File: config.mk
export PLATFORM = ihp-sg13g2
export DESIGN_NAME = adder_pipe_param
export DESIGN_NICKNAME = d
export VERILOG_FILES = /design/src/rtl/adder_pipe_pkg.sv /design/src/rtl/adder_pipe_seg.sv /design/src/rtl/adder_pipe_param.sv
export SDC_FILE = /design/constraint.sdc
export NUM_CORES = 1
export LEC_CHECK = 0
export ABC_AREA = 1
export BUFFER_PORTS_ARGS = -buffer_cell sg13g2_buf_4
export CORE_MARGIN = 35
export CORE_UTILIZATION = 50
export CTS_CLUSTER_DIAMETER = 120
export CTS_CLUSTER_SIZE = 8
export DETAILED_ROUTE_END_ITERATION = 16
export GPL_TIMING_DRIVEN = 1
export MAX_ROUTING_LAYER = Metal4
export PLACE_DENSITY_LB_ADDON = 0.05
export SLEW_MARGIN = 10
export SYNTH_ARGS = -nofsm -noshare
export SYNTH_HDL_FRONTEND = slang
export SYNTH_SLANG_ARGS = --single-unit
File: constraint.sdc
create_clock -name clk -period 4.7 [get_ports clk]
set_clock_uncertainty 0.2 [all_clocks]
set_input_delay 0.235 -clock clk [delete_from_list [all_inputs] [get_ports clk]]
set_output_delay 0.235 -clock clk [all_outputs]
set_load 0.02 [all_outputs]
File: src/rtl/adder_pipe_pkg.sv
`default_nettype none
// +----------------------------------------------------------------------------+
// | adder_pipe_pkg                                                             |
// | Shared geometry helpers and per-segment state for the segmented adder.     |
// | Revision: 1.0                                                              |
// +----------------------------------------------------------------------------+
package adder_pipe_pkg;

    // Number of pipeline stages. Never returns 0, so a bad geometry still
    // elaborates far enough to hit the geometry check.
    function automatic int calc_nstg(input int width, input int seg_w);
        int n;
        n = (seg_w > 0) ? (width / seg_w) : 1;
        return (n < 1) ? 1 : n;
    endfunction

    function automatic bit geometry_ok(input int width, input int seg_w);
        return (seg_w > 0) && (width >= seg_w) && ((width % seg_w) == 0);
    endfunction

    typedef struct packed {
        logic valid;
        logic carry;
        logic ovf;
    } seg_state_t;

endpackage
`default_nettype wire

File: src/rtl/adder_pipe_seg.sv
`default_nettype none
// +----------------------------------------------------------------------------+
// | adder_pipe_seg                                                             |
// | One SEG_W-bit segment adder with registered sum, carry, valid and ovf.     |
// | Revision: 1.0                                                              |
// +----------------------------------------------------------------------------+
module adder_pipe_seg
    import adder_pipe_pkg::*;
#(
    parameter int SEG_W = 16
) (
    input  logic             clk,
    input  logic             rst_n,
    input  logic             adv,
    input  logic             vin,
    input  logic             cin,
    input  logic [SEG_W-1:0] a,
    input  logic [SEG_W-1:0] b,
    output logic [SEG_W-1:0] sum,
    output logic             vout,
    output logic             cout,
    output logic             ovf
);

    logic [SEG_W:0]   w_add;
    seg_state_t       r_state;
    logic [SEG_W-1:0] r_sum;

    assign w_add = {1'b0, a} + {1'b0, b} + {{SEG_W{1'b0}}, cin};

    // Data only moves on valid beats, so the last stage holds its result
    // across bubbles.
    always_ff @(posedge clk or negedge rst_n) begin
        if (!rst_n) begin
            r_state <= '0;
            r_sum   <= '0;
        end else if (adv) begin
            r_state.valid <= vin;
            if (vin) begin
                r_state.carry <= w_add[SEG_W];
                r_state.ovf   <= (a[SEG_W-1] == b[SEG_W-1]) &&
                                 (w_add[SEG_W-1] != a[SEG_W-1]);
                r_sum         <= w_add[SEG_W-1:0];
            end
        end
    end

    assign sum  = r_sum;
    assign vout = r_state.valid;
    assign cout = r_state.carry;
    assign ovf  = r_state.ovf;

endmodule
`default_nettype wire

File: src/rtl/adder_pipe_param.sv
`default_nettype none
// +----------------------------------------------------------------------------+
// | adder_pipe_param                                                           |
// | Segmented carry-pipelined add/sub: one SEG_W segment resolved per stage.   |
// | Revision: 1.0                                                              |
// +----------------------------------------------------------------------------+
module adder_pipe_param
    import adder_pipe_pkg::*;
#(
    parameter int WIDTH = 64,
    parameter int SEG_W = 16
) (
    input  logic             clk,
    input  logic             rst_n,
    input  logic             i_en,
    input  logic             i_sub,
    input  logic             i_stall,
    input  logic [WIDTH-1:0] adda,
    input  logic [WIDTH-1:0] addb,
    output logic [WIDTH:0]   result,
    output logic             o_ovf,
    output logic             o_en
);

    localparam int NSTG = calc_nstg(WIDTH, SEG_W);

    if (!geometry_ok(WIDTH, SEG_W)) begin : g_bad_geometry
        $fatal(1, "adder_pipe_param: WIDTH (%0d) must be a positive multiple of SEG_W (%0d)",
               WIDTH, SEG_W);
    end

    // Index s is the input side of stage s; index NSTG is the output side.
    logic             w_adv;
    logic [WIDTH-1:0] w_a_rem    [NSTG];
    logic [WIDTH-1:0] w_b_rem    [NSTG];
    logic [WIDTH-1:0] w_sum_done [NSTG+1];
    logic [NSTG:0]    w_vld;
    logic [NSTG:0]    w_cry;
    logic [NSTG-1:0]  w_ovf;

    assign w_adv         = ~i_stall;
    assign w_a_rem[0]    = adda;
    assign w_b_rem[0]    = i_sub ? ~addb : addb;
    assign w_sum_done[0] = '0;
    assign w_vld[0]      = i_en;
    assign w_cry[0]      = i_sub;

    for (genvar s = 0; s < NSTG; s++) begin : g_stage
        logic [SEG_W-1:0] w_seg_sum;
        logic [WIDTH-1:0] r_done;

        adder_pipe_seg #(
            .SEG_W (SEG_W)
        ) u_seg (
            .clk   (clk),
            .rst_n (rst_n),
            .adv   (w_adv),
            .vin   (w_vld[s]),
            .cin   (w_cry[s]),
            .a     (w_a_rem[s][SEG_W-1:0]),
            .b     (w_b_rem[s][SEG_W-1:0]),
            .sum   (w_seg_sum),
            .vout  (w_vld[s+1]),
            .cout  (w_cry[s+1]),
            .ovf   (w_ovf[s])
        );

        always_ff @(posedge clk or negedge rst_n) begin
            if (!rst_n) begin
                r_done <= '0;
            end else if (w_adv && w_vld[s]) begin
                r_done <= w_sum_done[s];
            end
        end

        // Resolved segments stay at their final bit position (deskew).
        assign w_sum_done[s+1] = r_done | (WIDTH'(w_seg_sum) << (s * SEG_W));

        if (s < NSTG - 1) begin : g_fwd
            logic [WIDTH-1:0] r_a_rem;
            logic [WIDTH-1:0] r_b_rem;

            always_ff @(posedge clk or negedge rst_n) begin
                if (!rst_n) begin
                    r_a_rem <= '0;
                    r_b_rem <= '0;
                end else if (w_adv && w_vld[s]) begin
                    r_a_rem <= w_a_rem[s] >> SEG_W;
                    r_b_rem <= w_b_rem[s] >> SEG_W;
                end
            end

            assign w_a_rem[s+1] = r_a_rem;
            assign w_b_rem[s+1] = r_b_rem;
        end
    end

    // Already-shifted-out upper bits and non-final overflow flags are dead.
    if (NSTG > 1) begin : g_unused
        logic w_unused;
        assign w_unused = ^{w_a_rem[NSTG-1][WIDTH-1:SEG_W],
                            w_b_rem[NSTG-1][WIDTH-1:SEG_W],
                            w_ovf[NSTG-2:0]};
    end

    assign result = {w_cry[NSTG], w_sum_done[NSTG]};
    assign o_ovf  = w_ovf[NSTG-1];
    assign o_en   = w_vld[NSTG];

endmodule
`default_nettype wire

# Yosys cells after proc, flatten, opt, wreduce, memory -nomap -nowiden

Index checks and enable logic that the tools add are counted.

Bits in registers: 409
Input port bits: 133
Logic and storage cells: 47

Add/sub/neg operators: 8
Equal/unequal tests: 2
Multiplexer cells: 1
Bitwise logic cells: 5
Reductions and logical operators: 9

Operator list:

| kind                                      | number |
|---|---|
| 16-bit by 16-bit adder with 17-bit output | 4 |
| 17-bit by 1-bit adder with 17-bit output  | 4 |
| 64-bit two-way mux                        | 1 |
| 64-bit inverter                           | 1 |
| 64-bit by 48-bit OR with 64-bit output    | 1 |
| 64-bit OR                                 | 1 |
| 16-bit by 32-bit OR with 32-bit output    | 1 |
| 2-bit AND reduction                       | 4 |
| 1-bit logical AND                         | 5 |
| 1-bit equality test                       | 1 |
| 1-bit != test                             | 1 |
| 1-bit inverter                            | 1 |

# Depth between registers and ports, before layout

Gate-level depths: netlist of run 1.

Depth in word-level cells: 4
Mapped depth: 22
Gate-level depth less buffers: 22

# Cells and area by module

From an unflattened synthesis of run 1, not the netlist that was laid out.

Cells, all modules: 1926
Area, all modules: 31777.4 um^2

By module, submodules not included:

| module           | times used | cells an instance | area an instance (um^2) | sequential area each (um^2) |
|---|---|---|---|---|
| adder_pipe_param | 1          | 1214              | 22378.8                 | 14108.8 |
| adder_pipe_seg   | 4          | 178               | 2349.6                  | 930.8 |

# Worst setup path after synthesis of run 1

Ideal clock, no wire load.

Path kind: input to register
Start point: input i_sub
End point: register g_stage[0].u_seg.r_sum[15]
Library setup time: 119 ps
Arrival time: 1548 ps
Required time: 4381 ps
Path slack: 2833 ps
Stages: 20
Buffers on the path: 1
Path through: buf_16 -> inv_2 -> o21ai_1 -> a21oi_2 -> o21ai_1 -> nand3_1 -> nand2_2 -> nand2_2 -> nand2_2 -> nand3_1 -> nand2_2 -> nand3_1 -> nand2_2 -> nand3_1 -> nand2_2 -> nand3_1 -> nand2_1 -> nand2_2 -> nand3_1 -> nand2_2

Longest elaborated chain between the ends: 3

RTL lines:

| element                                      | RTL line               | RTL |
|---|---|---|
| start, declared                              | adder_pipe_param.sv:16 | `input logic i_sub,` |
| 64-bit two-way mux                           | adder_pipe_param.sv:43 | `assign w_b_rem[0] = i_sub ? ~addb : addb;` |
| 16-bit by 16-bit adder with 17-bit output    | adder_pipe_seg.sv:29   | `assign w_add = {1'b0, a} + {1'b0, b} + {{SEG_W{1'b0}}, cin};` |
| 17-bit by 1-bit adder with 17-bit output (*) | adder_pipe_seg.sv:29   |  |
| end signal, assigned                         | adder_pipe_seg.sv:43   | `r_sum <= w_add[SEG_W-1:0];` |
| end, declared                                | adder_pipe_seg.sv:27   | `logic [SEG_W-1:0] r_sum;` |

Every way passes the cells marked *; elsewhere a longest branch is shown, timed or not.
A chain may end at the register's enable or synchronous reset.

# Worst setup path in the final report of run 1

Start point: input i_stall
End point: register g_stage[0].g_fwd.r_a_rem[6]

Longest elaborated chain between the ends: 2

RTL lines:

| element                         | RTL line               | RTL |
|---|---|---|
| start, declared                 | adder_pipe_param.sv:17 | `input logic i_stall,` |
| 1-bit inverter (no source line) | -                      |  |
| 1-bit logical AND               | adder_pipe_param.sv:87 | `end else if (w_adv && w_vld[s]) begin` |
| end signal, assigned            | adder_pipe_param.sv:88 | `r_a_rem <= w_a_rem[s] >> SEG_W;` |
| end, declared                   | adder_pipe_param.sv:80 | `logic [WIDTH-1:0] r_a_rem;` |

Every way passes these cells.

==> results of run 1 <==
kinds of logic after synthesis:
| kind of cell | synth area share (%) |
|---|---|
| flip-flops | 58.7 |
| AO/OA/AOI/OAI | 8.43 |
| AND/OR/NAND/NOR | 15.2 |
| XOR/XNOR | 5.97 |
| buffers and inverters | 4.60 |
| multiplexers | 7.10 |
power groups by stage:
| stage | Sequential (mW) | Clock [mW] | Combinational (mW) |
|---|---|---|---|
| global route | 5.73 | 2.64 | 2.23 |
| detailed placement | 5.69 | 0 | 1.96 |
| CTS | 5.67 | 2.54 | 2.03 |
| global placement | 5.68 | 0 | 1.93 |
| finish | 5.65 | 2.52 | 1.99 |
| floorplan | 5.71 | 0 | 1.16 |
layer usage:
layer	track usage, %	vias up	part of all wire (%)
Metal5	-	-	0
Metal4	0	0	0.76
Metal3	11.6	64	44
Metal2	17.3	5211	55
Metal1	-	6582	-
area by class of cell:
| class | instances | area, sq um |
|---|---|---|
| Clock inverter | 1 | 5.44 |
| Timing Repair Buffer | 461 | 5710 |
| Inverter | 148 | 807 |
| Fill cell | 2871 | 21600 |
| Clock buffer | 58 | 2430 |
| Sequential cell | 361 | 17700 |
| Multi-Input combinational cell | 1104 | 11100 |
tightest hold or removal path: stages:
cell,delay (ns)
buf_4,0.07
nor2_1,0.05
a21oi_2,0.05
xnor2_1,0.08
a21oi_1,0.05
metrics by stage:
step	setup WS, ns	utilization [%]	hold slack (ns)
6_report	2.49	63.5	0.0531
5_1_grt	2.30	63.5	0.0450
4_1_cts	2.48	63.5	0.0288
3_5_place_dp	2.48	56.7	0.0790
3_3_place_gp	2.54	56.7	0.0736
2_1_floorplan	2.83	-	0.0658
repair_timing:
item	4_1_cts	5_1_grt
endpoints found under the setup margin	0	0
hold buffers	101	0
endpoints found under the hold margin	103	0
layout by cell type (no fill, tap or decap):
| cell type | instances |
|---|---|
| a21o_1 | 4 |
| a21oi_1 | 191 |
| a21oi_2 | 4 |
| and2_1 | 1 |
| buf_1 | 161 |
| buf_16 | 49 |
| buf_4 | 199 |
| buf_8 | 9 |
| dfrbpq_1 | 361 |
| dlygate4sd3_1 | 101 |
| inv_1 | 148 |
| inv_2 | 1 |
| mux2_1 | 118 |
| nand2_1 | 226 |
| nand2_2 | 36 |
| nand2b_1 | 27 |
| nand2b_2 | 4 |
| nand3_1 | 37 |
| nand3b_1 | 3 |
| nand4_1 | 1 |
| nor2_1 | 233 |
| nor2_2 | 1 |
| nor2b_1 | 16 |
| nor2b_2 | 1 |
| o21ai_1 | 77 |
| xnor2_1 | 86 |
| xor2_1 | 38 |
sequential cells by signal, summed over array words and instances, names as in the netlist:
signal                 cells
g_stage.u_seg.ovf          1
g_stage.u_seg.sum         64
g_stage.g_fwd.r_b_rem     96
g_stage.u_seg.vout         4
g_stage.r_done            96
g_stage.u_seg.cout         4
g_stage.g_fwd.r_a_rem     96
path summary, 6_finish.rpt:
kind	startpoint	endpoint	slack [ns]	cells after the start
worst max-delay path	i_stall	g_stage[0].g_fwd.r_a_rem[6]	2.49	10
worst min-delay path	adda[3]	g_stage[0].u_seg.sum[4]	0.05	5
worst max register to register	g_stage[1].g_fwd.r_b_rem[0]	g_stage[2].u_seg.sum[13]	2.67	21
worst min register to register	g_stage[1].u_seg.sum[5]	g_stage[2].r_done[21]	0.08	2
max in group asynchronous	rst_n	g_stage[3].r_done[43]	2.81	7
min in group asynchronous	rst_n	g_stage[0].g_fwd.r_a_rem[1]	0.31	2
==> results.json, run 1 <==
{
  "htreeDepth": 3,
  "ys_top_cells_by_count": "361 x dfrbpq_1, 233 x nor2_1, 226 x nand2_1, 191 x a21oi_1, 147 x inv_1",
  "cellInternalPower_mw": 7.96,
  "syn_to_final_growth_pct": 25.1,
  "arrival_ns": 2.22,
  "drtIter0Drc": 499,
  "yosysUniqueCellTypes": 25,
  "antenna_found_initial": 0,
  "cp-start-kind": "primary input",
  "slew_headroom_pct": 79.6,
  "drv_fanout": 0,
  "crit_chain": "dlygate4sd3_1 -> buf_4 -> inv_1 -> nand2_1 -> buf_1 -> buf_1 -> buf_1 -> buf_1 -> buf_1 -> mux2_1",
  "fmax_ghz": 0.452,
  "crit_family": "buffers and inverters",
  "yosys_most_used_dff": "dfrbpq_1",
  "dp.cells": 1973,
  "ctsRootBufferMaster": "buf_8",
  "dieArea_sq_um": 99600,
  "syn-cell-area_sq_um": 30100,
  "route.metal3.wl_mm": 23.9,
  "grt_pass1_vias": 12900,
  "final.period_utilization_pct": 47.1,
  "cp_slowest_cell": "dlygate4sd3_1",
  "grt_pass1_wl_mm": 84.1,
  "ys_warn_count": 1,
  "setup_viol": 0,
  "peakVddDrop_mv": 10.5,
  "n_antenna_cell": 0,
  "grt_max_degree": 9,
  "placed_area_sq_um": 33600,
  "yosysMostFrequentCell": "dfrbpq_1",
  "drive_gt1_share_pct": 14.3,
  "wl_per_cell_um": 25.5,
  "grt_usage_pct": 9.77,
  "drc": 0,
  "vias": 11900,
  "outcome": "complete, no violations",
  "power.share.switching_pct": 21.6,
  "dp_hpwl_mm": 42.7,
  "synth_area_per_cell_sq_um": 17.9,
  "seqPwrFrac_pct": 55.7,
  "yosys-top-cells-area": "dfrbpq_1 59%, mux2_1 7.1%, a21oi_1 5.7%",
  "gp_congestion": 0.640,
  "max_cap_violations": 0,
  "p_leak_nw": 1650,
  "dieHeight_um": 316,
  "ys_seq_elements": 361,
  "fin_area_sq_um": 37700,
  "clkSinkCount": 361,
  "taps": 0,
  "synth-seq-area-share_pct": 58.7,
  "slew_viol_final": 0,
  "num-nets-final": 2264,
  "worst-setup-path-type": "primary input to flop",
  "critPathBufInv": 8,
  "cts_buffers": 55,
  "cts_resized": 0,
  "yosys.area.top_type": "dfrbpq_1",
  "hold_viol": 0,
  "via_per_inst": 5.56,
  "rows": 64,
  "wl_metal2_mm": 30.0,
  "endpoint_kind": "flop",
  "path_clk_slew_ns": 0.03,
  "rsz0062_at_grt": "no",
  "cts_tree": "built",
  "synth_top_area_share_pct": 58.7,
  "synth_nets": 1820,
  "powerDensity_nw_per_um2": 269,
  "clock_latency_ns": 0.32,
  "layoutNonFillerInstCount": 2133,
  "pwr-share-clk_pct": 24.8,
  "min_path_type": "primary input to flop",
  "port_buffers": 199,
  "p_comb_share_pct": 19.6,
  "first_pass_iters": 5,
  "crit_required_ns": 4.70,
  "syn_inst": 1687,
  "ios": 200,
  "max_stage_delay_ns": 0.38,
  "p_switching_mw": 2.20,
  "tightest_slew_ns": 0.512,
  "post-route-min-period_ns": 2.21,
  "power_mw": 10.2,
  "path_max_fanout": 8,
  "start_util_pct": 50.8,
  "post-cts-setup-buffers": 0,
  "antenna_left": 0,
  "die_w_um": 316,
  "coreArea_sq_um": 59300,
  "setup-tns-final_ns": 0,
  "finalWirelength_mm": 54.4,
  "wl_metal4_um": 414,
  "grt-ovfl-total": 0,
  "crit_top_cell": "buf_1",
  "cts_buffer_depth": 3
}
Note: power is estimated with default switching activity, not from simulation.
==> run 2, diff against run 1 <==
==> constraint.sdc (replaced) <==
create_clock -name clk -period 1.9 [get_ports clk]
set_clock_uncertainty 0.2 [all_clocks]
set_input_delay 0.095 -clock clk [delete_from_list [all_inputs] [get_ports clk]]
set_output_delay 0.095 -clock clk [all_outputs]
set_load 0.02 [all_outputs]
==> run 2 against run 1 <==
Against the previous run: the flow now finishes with violations (negative setup slack); first-iteration DRC count down 12%; setup slack worse by 2.5 ns; combinational power rose to 2.8 times the previous value; sequential share of layout area is 1.7 points lower; non-clock buffer count rose by 138; count of clock-buffer cells in the layout is the same; sequential power rose by 150%; die area is the same; via count increased by 4.2%; global-route usage grew 0.21 points; total power grew to 2.5 times the previous value; wire length grew 3.7%; largest cell class unchanged.
==> results.json, run 2 (same netlist as run 1, synthesis figures left out) <==
{
  "outcome": "finished, violations left",
  "violations": "negative setup slack",
  "ios": 200,
  "antenna_left": 0,
  "final_common_cell": "dfrbpq_1",
  "min_path_cells": 7,
  "start_util_pct": 50.8,
  "r2r_cells": 22,
  "cp-start-kind": "flop",
  "crit_end": "g_stage[2].u_seg.sum[15]",
  "via_per_inst": 5.44,
  "tightest_slew_ns": 0.323,
  "reg2reg_from": "g_stage[1].g_fwd.r_b_rem[0]",
  "slew_headroom_pct": 87.1,
  "slew_viol_final": 0,
  "min_path_type": "primary input to flop",
  "worst_slack_ns": -0.0268,
  "path_clk_slew_ns": 0.03,
  "startpoint": "g_stage[1].g_fwd.r_b_rem[0]",
  "rows": 64,
  "dieArea_sq_um": 99600,
  "syn_to_final_growth_pct": 30.0,
  "num-nets-final": 2402,
  "layout_common_cells": "357 x dfrbpq_1, 247 x buf_1, 232 x nor2_1",
  "arrival_ns": 1.92,
  "finalWirelength_mm": 56.4,
  "drc": 0,
  "htreeDepth": 3,
  "cts_tree": "built",
  "grt_pass1_vias": 13100,
  "rrSetupSlack_ns": -0.03,
  "coreArea_sq_um": 59300,
  "grt_max_degree": 9,
  "antenna_found_initial": 0,
  "peakVddDrop_mv": 14.2,
  "ctsRootBufferMaster": "buf_8",
  "taps": 0,
  "path_max_fanout": 3,
  "max_cap_violations": 0,
  "fin_area_sq_um": 39200,
  "grt_usage_pct": 9.98,
  "final.period_utilization_pct": 101,
  "wl_per_cell_um": 24.8,
  "top_regs": "g_stage.g_fwd.r_a_rem: 96 flops, g_stage.g_fwd.r_b_rem: 96 flops, g_stage.r_done: 96 flops",
  "clkSinkCount": 361,
  "dp_hpwl_mm": 43.2,
  "die_w_um": 316,
  "placed_area_sq_um": 34100,
  "gp_congestion": 0.639,
  "drive_gt1_share_pct": 16.3,
  "fmax_ghz": 0.519,
  "cts_buffer_depth": 3,
  "hold_viol": 0,
  "clock_latency_ns": 0.32,
  "drv_fanout": 0,
  "vias": 12400,
  "grt_pass1_wl_mm": 85.7,
  "p_leak_nw": 1590,
  "post-route-min-period_ns": 1.93,
  "first_pass_iters": 5,
  "rsz0062_at_grt": "yes",
  "setup_viol": 1,
  "power_mw": 25.7,
  "endpoint_kind": "flop",
  "nFillCells": 2757,
  "r2r-end": "g_stage[2].u_seg.sum[15]",
  "setup-tns-final_ns": -0.0268,
  "dieHeight_um": 316,
  "drtIter0Drc": 437,
  "powerDensity_nw_per_um2": 656,
  "crit_required_ns": 1.90,
  "port_buffers": 199,
  "grt-ovfl-total": 0,
  "n_antenna_cell": 0,
  "cts_buffers": 55,
  "worst-setup-path-type": "flop to flop"
}
-- run 2: cell types whose count changed in the layout (fill, tap and decap cells not counted), moves of 11 or more --
cell and change:
buf_2 +26, buf_1 +86, nand2_2 +22, dlygate4sd3_1 +15, buf_8 +11, nand2_1 -22
-- run 2: how the worst min path moves through the flow --
stage | startpoint | to | slack, ns
floorplan | rst_n | g_stage[0].g_fwd.r_a_rem[0] | -0.008
global placement | adda[40] | g_stage[0].g_fwd.r_a_rem[24] | 0.07
detailed placement | adda[36] | g_stage[0].g_fwd.r_a_rem[20] | 0.07
CTS | adda[4] | g_stage[0].u_seg.sum[4] | 0.0006
global route | addb[9] | g_stage[0].u_seg.sum[10] | 0.02
finish | addb[9] | g_stage[0].u_seg.sum[10] | 0.01
-- run 2: stage by stage --
stage               hold WS (ns)  setup slack, ns  util (%)  std cells
floorplan               -0.00799           0.0794         -       1687
global placement          0.0730           0.0190      57.5       2020
detailed placement        0.0745          -0.0275      57.5       2020
CTS                     0.000600          -0.0189      65.5       2242
global route              0.0212           -0.209      66.0       2271
finish                    0.0149          -0.0268      66.0       2271
-- run 2: layout make-up --
| cell class | instances | area [sq um] | area share [%] |
|---|---|---|---|
| clock buffers | 58 | 2430 | 6.21 |
| clock inverters | 1 | 5.44 | 0.0139 |
| inverters | 148 | 809 | 2.07 |
| multi-input cells | 1104 | 11200 | 28.5 |
| flip-flops and latches | 361 | 17700 | 45.2 |
| repair buffers | 599 | 7070 | 18.0 |
-- run 2: worst max-delay path, cell delays in order (launching register included) --
cell      delay [ns]
dfrbpq_1        0.18
xor2_1          0.14
nand2_2         0.07
nand2_2         0.04
nand2_2         0.05
nand2_2         0.04
nand2_2         0.05
nand2b_2        0.04
nand3_1         0.10
nand2b_2        0.06
nand3_1         0.10
nand2_2         0.06
nand2_2         0.05
nand2_2         0.04
nand2_2         0.05
nand2_2         0.04
nand3_1         0.10
nand2_2         0.05
nand3_1         0.13
nand2_2         0.08
nand2_2         0.04
nand3_1         0.05
nand2_2         0.04
-- run 2: layer usage --
metal,GRT usage [%],vias up,wire length [um]
Metal3,11.8,90,24700
Metal4,0.0555,0,754
Metal1,-,6874,-
Metal2,17.6,5396,30900
Metal5,-,-,0
-- run 2: report_power, final --
part           internal, mW  switching, mW
clock network          4.07           2.13
logic                  2.83           2.67
registers              13.2          0.831
total                  20.1           5.64
-- run 2: timing repair --
action | in CTS | in global routing
setup endpoints to repair | 8 | 23
pin swaps | 6 | 18
hold endpoints to repair | 121 | 0
gates resized for setup | 8 | 36
setup buffers | 45 | 47
hold buffers | 118 | 0
==> run 3, diff against run 2 <==
--- a/config.mk
+++ b/config.mk
@@ -14,7 +14,7 @@
 export DETAILED_ROUTE_END_ITERATION = 16
 export GPL_TIMING_DRIVEN = 1
 export MAX_ROUTING_LAYER = Metal4
-export PLACE_DENSITY_LB_ADDON = 0.05
+export PLACE_DENSITY = 0.75
 export SLEW_MARGIN = 10
 export SYNTH_ARGS = -nofsm -noshare
 export SYNTH_HDL_FRONTEND = slang
==> run 3 against run 2 <==
Against the previous run: the run still ends with negative setup slack unresolved; design area down 0.19%; flip-flop and latch count stayed put; clock power hardly changed; total power up 1.2%; via count grew 5.2%; sequential power hardly changed; combinational power rose by 4.0%; utilization is 0.13 points lower; register-to-register slack got worse by 0.13 ns; largest cell class unchanged; highest routed layer unchanged.
==> results.json, run 3 (same netlist as run 1, synthesis figures left out) <==
{
  "outcome": "finished, violations left",
  "violations": "negative setup slack",
  "ios": 200,
  "top_usage_layer": "Metal2",
  "clock_latency_ns": 0.32,
  "dieArea_sq_um": 99600,
  "cp_slowest_cell": "dfrbpq_1",
  "fin_hold_ws_ns": 0.0308,
  "final_util_pct": 65.9,
  "dieHeight_um": 316,
  "tightest_slew_ns": 0.406,
  "grt_pass1_vias": 13300,
  "cts_buffer_depth": 3,
  "grt_max_degree": 9,
  "wl_per_cell_um": 27.1,
  "seqPwrFrac_pct": 54.1,
  "drc": 0,
  "drive_gt1_share_pct": 16.5,
  "hold_viol": 0,
  "p_switching_mw": 5.90,
  "num-nets-final": 2394,
  "fmax_ghz": 0.486,
  "clkSinkCount": 361,
  "cp-start-kind": "flop",
  "vias": 13000,
  "dp_hpwl_mm": 45.9,
  "port_buffers": 199,
  "setup_viol": 8,
  "fin_area_sq_um": 39100,
  "pwr-share-clk_pct": 23.9,
  "coreArea_sq_um": 59300,
  "multi_input_area_sq_um": 11200,
  "slew_headroom_pct": 83.8,
  "cellInternalPower_mw": 20.1,
  "final.period_utilization_pct": 108,
  "crit_top_cell": "buf_1",
  "htreeDepth": 3,
  "max_cap_violations": 0,
  "peakVddDrop_mv": 24.1,
  "antenna_found_initial": 0,
  "n_antenna_cell": 0,
  "grt_usage_pct": 10.8,
  "grtUsagemetal3_pct": 12.3,
  "antenna_left": 0,
  "syn_to_final_growth_pct": 29.7,
  "slew_viol_final": 0,
  "gr-usage-metal4_pct": 0.0299,
  "max_stage_delay_ns": 0.19,
  "power.share.switching_pct": 22.7,
  "path_clk_slew_ns": 0.03,
  "grt_pass1_wl_mm": 92.9,
  "use_metal2_pct": 19.7,
  "crit_chain": "xor2_1 -> buf_1 -> nand2_2 -> nand2_2 -> nand2_2 -> nand2_2 -> nand2_2 -> buf_1 -> buf_1 -> buf_1 -> buf_1 -> buf_1 -> buf_1 -> buf_1 -> buf_1 -> buf_1 -> buf_1 -> buf_1 -> buf_1 -> buf_1 -> nand2_2 -> xor2_1 -> a21oi_1",
  "grt-ovfl-total": 0,
  "die_w_um": 316,
  "post-route-min-period_ns": 2.06,
  "layout_common_cells": "358 x dfrbpq_1, 238 x buf_1, 232 x nor2_1",
  "powerDensity_nw_per_um2": 665,
  "top_regs": "g_stage.g_fwd.r_a_rem: 96 flops, g_stage.g_fwd.r_b_rem: 96 flops, g_stage.r_done: 96 flops",
  "path_max_fanout": 2,
  "p_leak_nw": 1620,
  "drv_fanout": 0,
  "crit_required_ns": 1.90,
  "gp_congestion": 0.661,
  "min_path_type": "primary input to flop",
  "final_common_cell": "dfrbpq_1",
  "taps": 0,
  "endpoint_kind": "flop",
  "rsz0062_at_grt": "yes",
  "placed_area_sq_um": 34100,
  "via_per_inst": 5.75,
  "cts_buffers": 55,
  "start_util_pct": 50.8,
  "power_mw": 26.0,
  "nFillCells": 2624,
  "worst_slack_ns": -0.157,
  "worst-setup-path-type": "flop to flop",
  "arrival_ns": 2.06,
  "cts_tree": "built",
  "register_area_sq_um": 17700,
  "drtIter0Drc": 482,
  "ctsRootBufferMaster": "buf_8",
  "first_pass_iters": 4,
  "finalWirelength_mm": 61.4,
  "p_comb_share_pct": 22.0,
  "rows": 64
}
run 3: what timing repair did:
action	4_1_cts	5_1_grt
cloned	0	0
setup buffers	39	33
gates resized for setup	10	35
hold endpoints to repair	124	0
endpoints found under the setup margin	7	23
hold buffers	118	0
pin swaps	7	16
run 3: final timing paths:
path,startpoint,end,slack [ns],cells after the start
worst min register to register,g_stage[1].g_fwd.r_b_rem[28],g_stage[2].g_fwd.r_b_rem[12],0.08,2
worst max-delay path,g_stage[2].g_fwd.r_a_rem[0],g_stage[3].u_seg.sum[3],-0.16,23
max in group asynchronous,rst_n,g_stage[0].g_fwd.r_a_rem[22],0.64,5
worst min-delay path,addb[12],g_stage[0].u_seg.sum[13],0.03,7
min in group asynchronous,rst_n,g_stage[2].u_seg.sum[10],0.29,3
worst max register to register,g_stage[2].g_fwd.r_a_rem[0],g_stage[3].u_seg.sum[3],-0.16,23
run 3: critical path: cells and delay by family (launching register included):
family | cells | cell delay, ns
buffers and inverters | 14 | 0.93
flip-flops | 1 | 0.19
AND/OR/NAND/NOR | 6 | 0.28
XOR/XNOR | 2 | 0.24
AO/OA/AOI/OAI | 1 | 0.07
run 3: power groups by stage:
stage                     logic, mW  registers (mW)  clock network, mW
after global routing           6.32            14.2               6.53
after global placement         4.89            14.1                  0
after floorplan                2.86            14.1                  0
after CTS                      5.43            14.1               6.25
final                          5.72            14.0               6.22
after detailed placement       5.04            14.1                  0
run 3: metrics by stage:
step	worst slack, ns	TNS [ns]	std cells
after floorplan	0.0794	0	1687
after global placement	0.0223	0	2024
after detailed placement	-0.0765	-0.248	2024
after CTS	0.00316	0	2240
after global routing	-0.307	-2.69	2263
final	-0.157	-0.662	2263
run 3: area by class of cell:
type                    count  share of cell area [%]
clock buffers              58                    6.23
clock inverters             1                  0.0139
inverters                 148                    2.06
multi-input cells        1104                    28.6
flip-flops and latches    361                    45.2
repair buffers            591                    17.9
run 3: per-layer routing:
layer	wire [um]	up-vias	part of all wire [%]
Metal4	1140	0	1.8
Metal2	33900	5960	55
Metal3	26400	181	43
Metal5	0	-	0
Metal1	-	6863	-
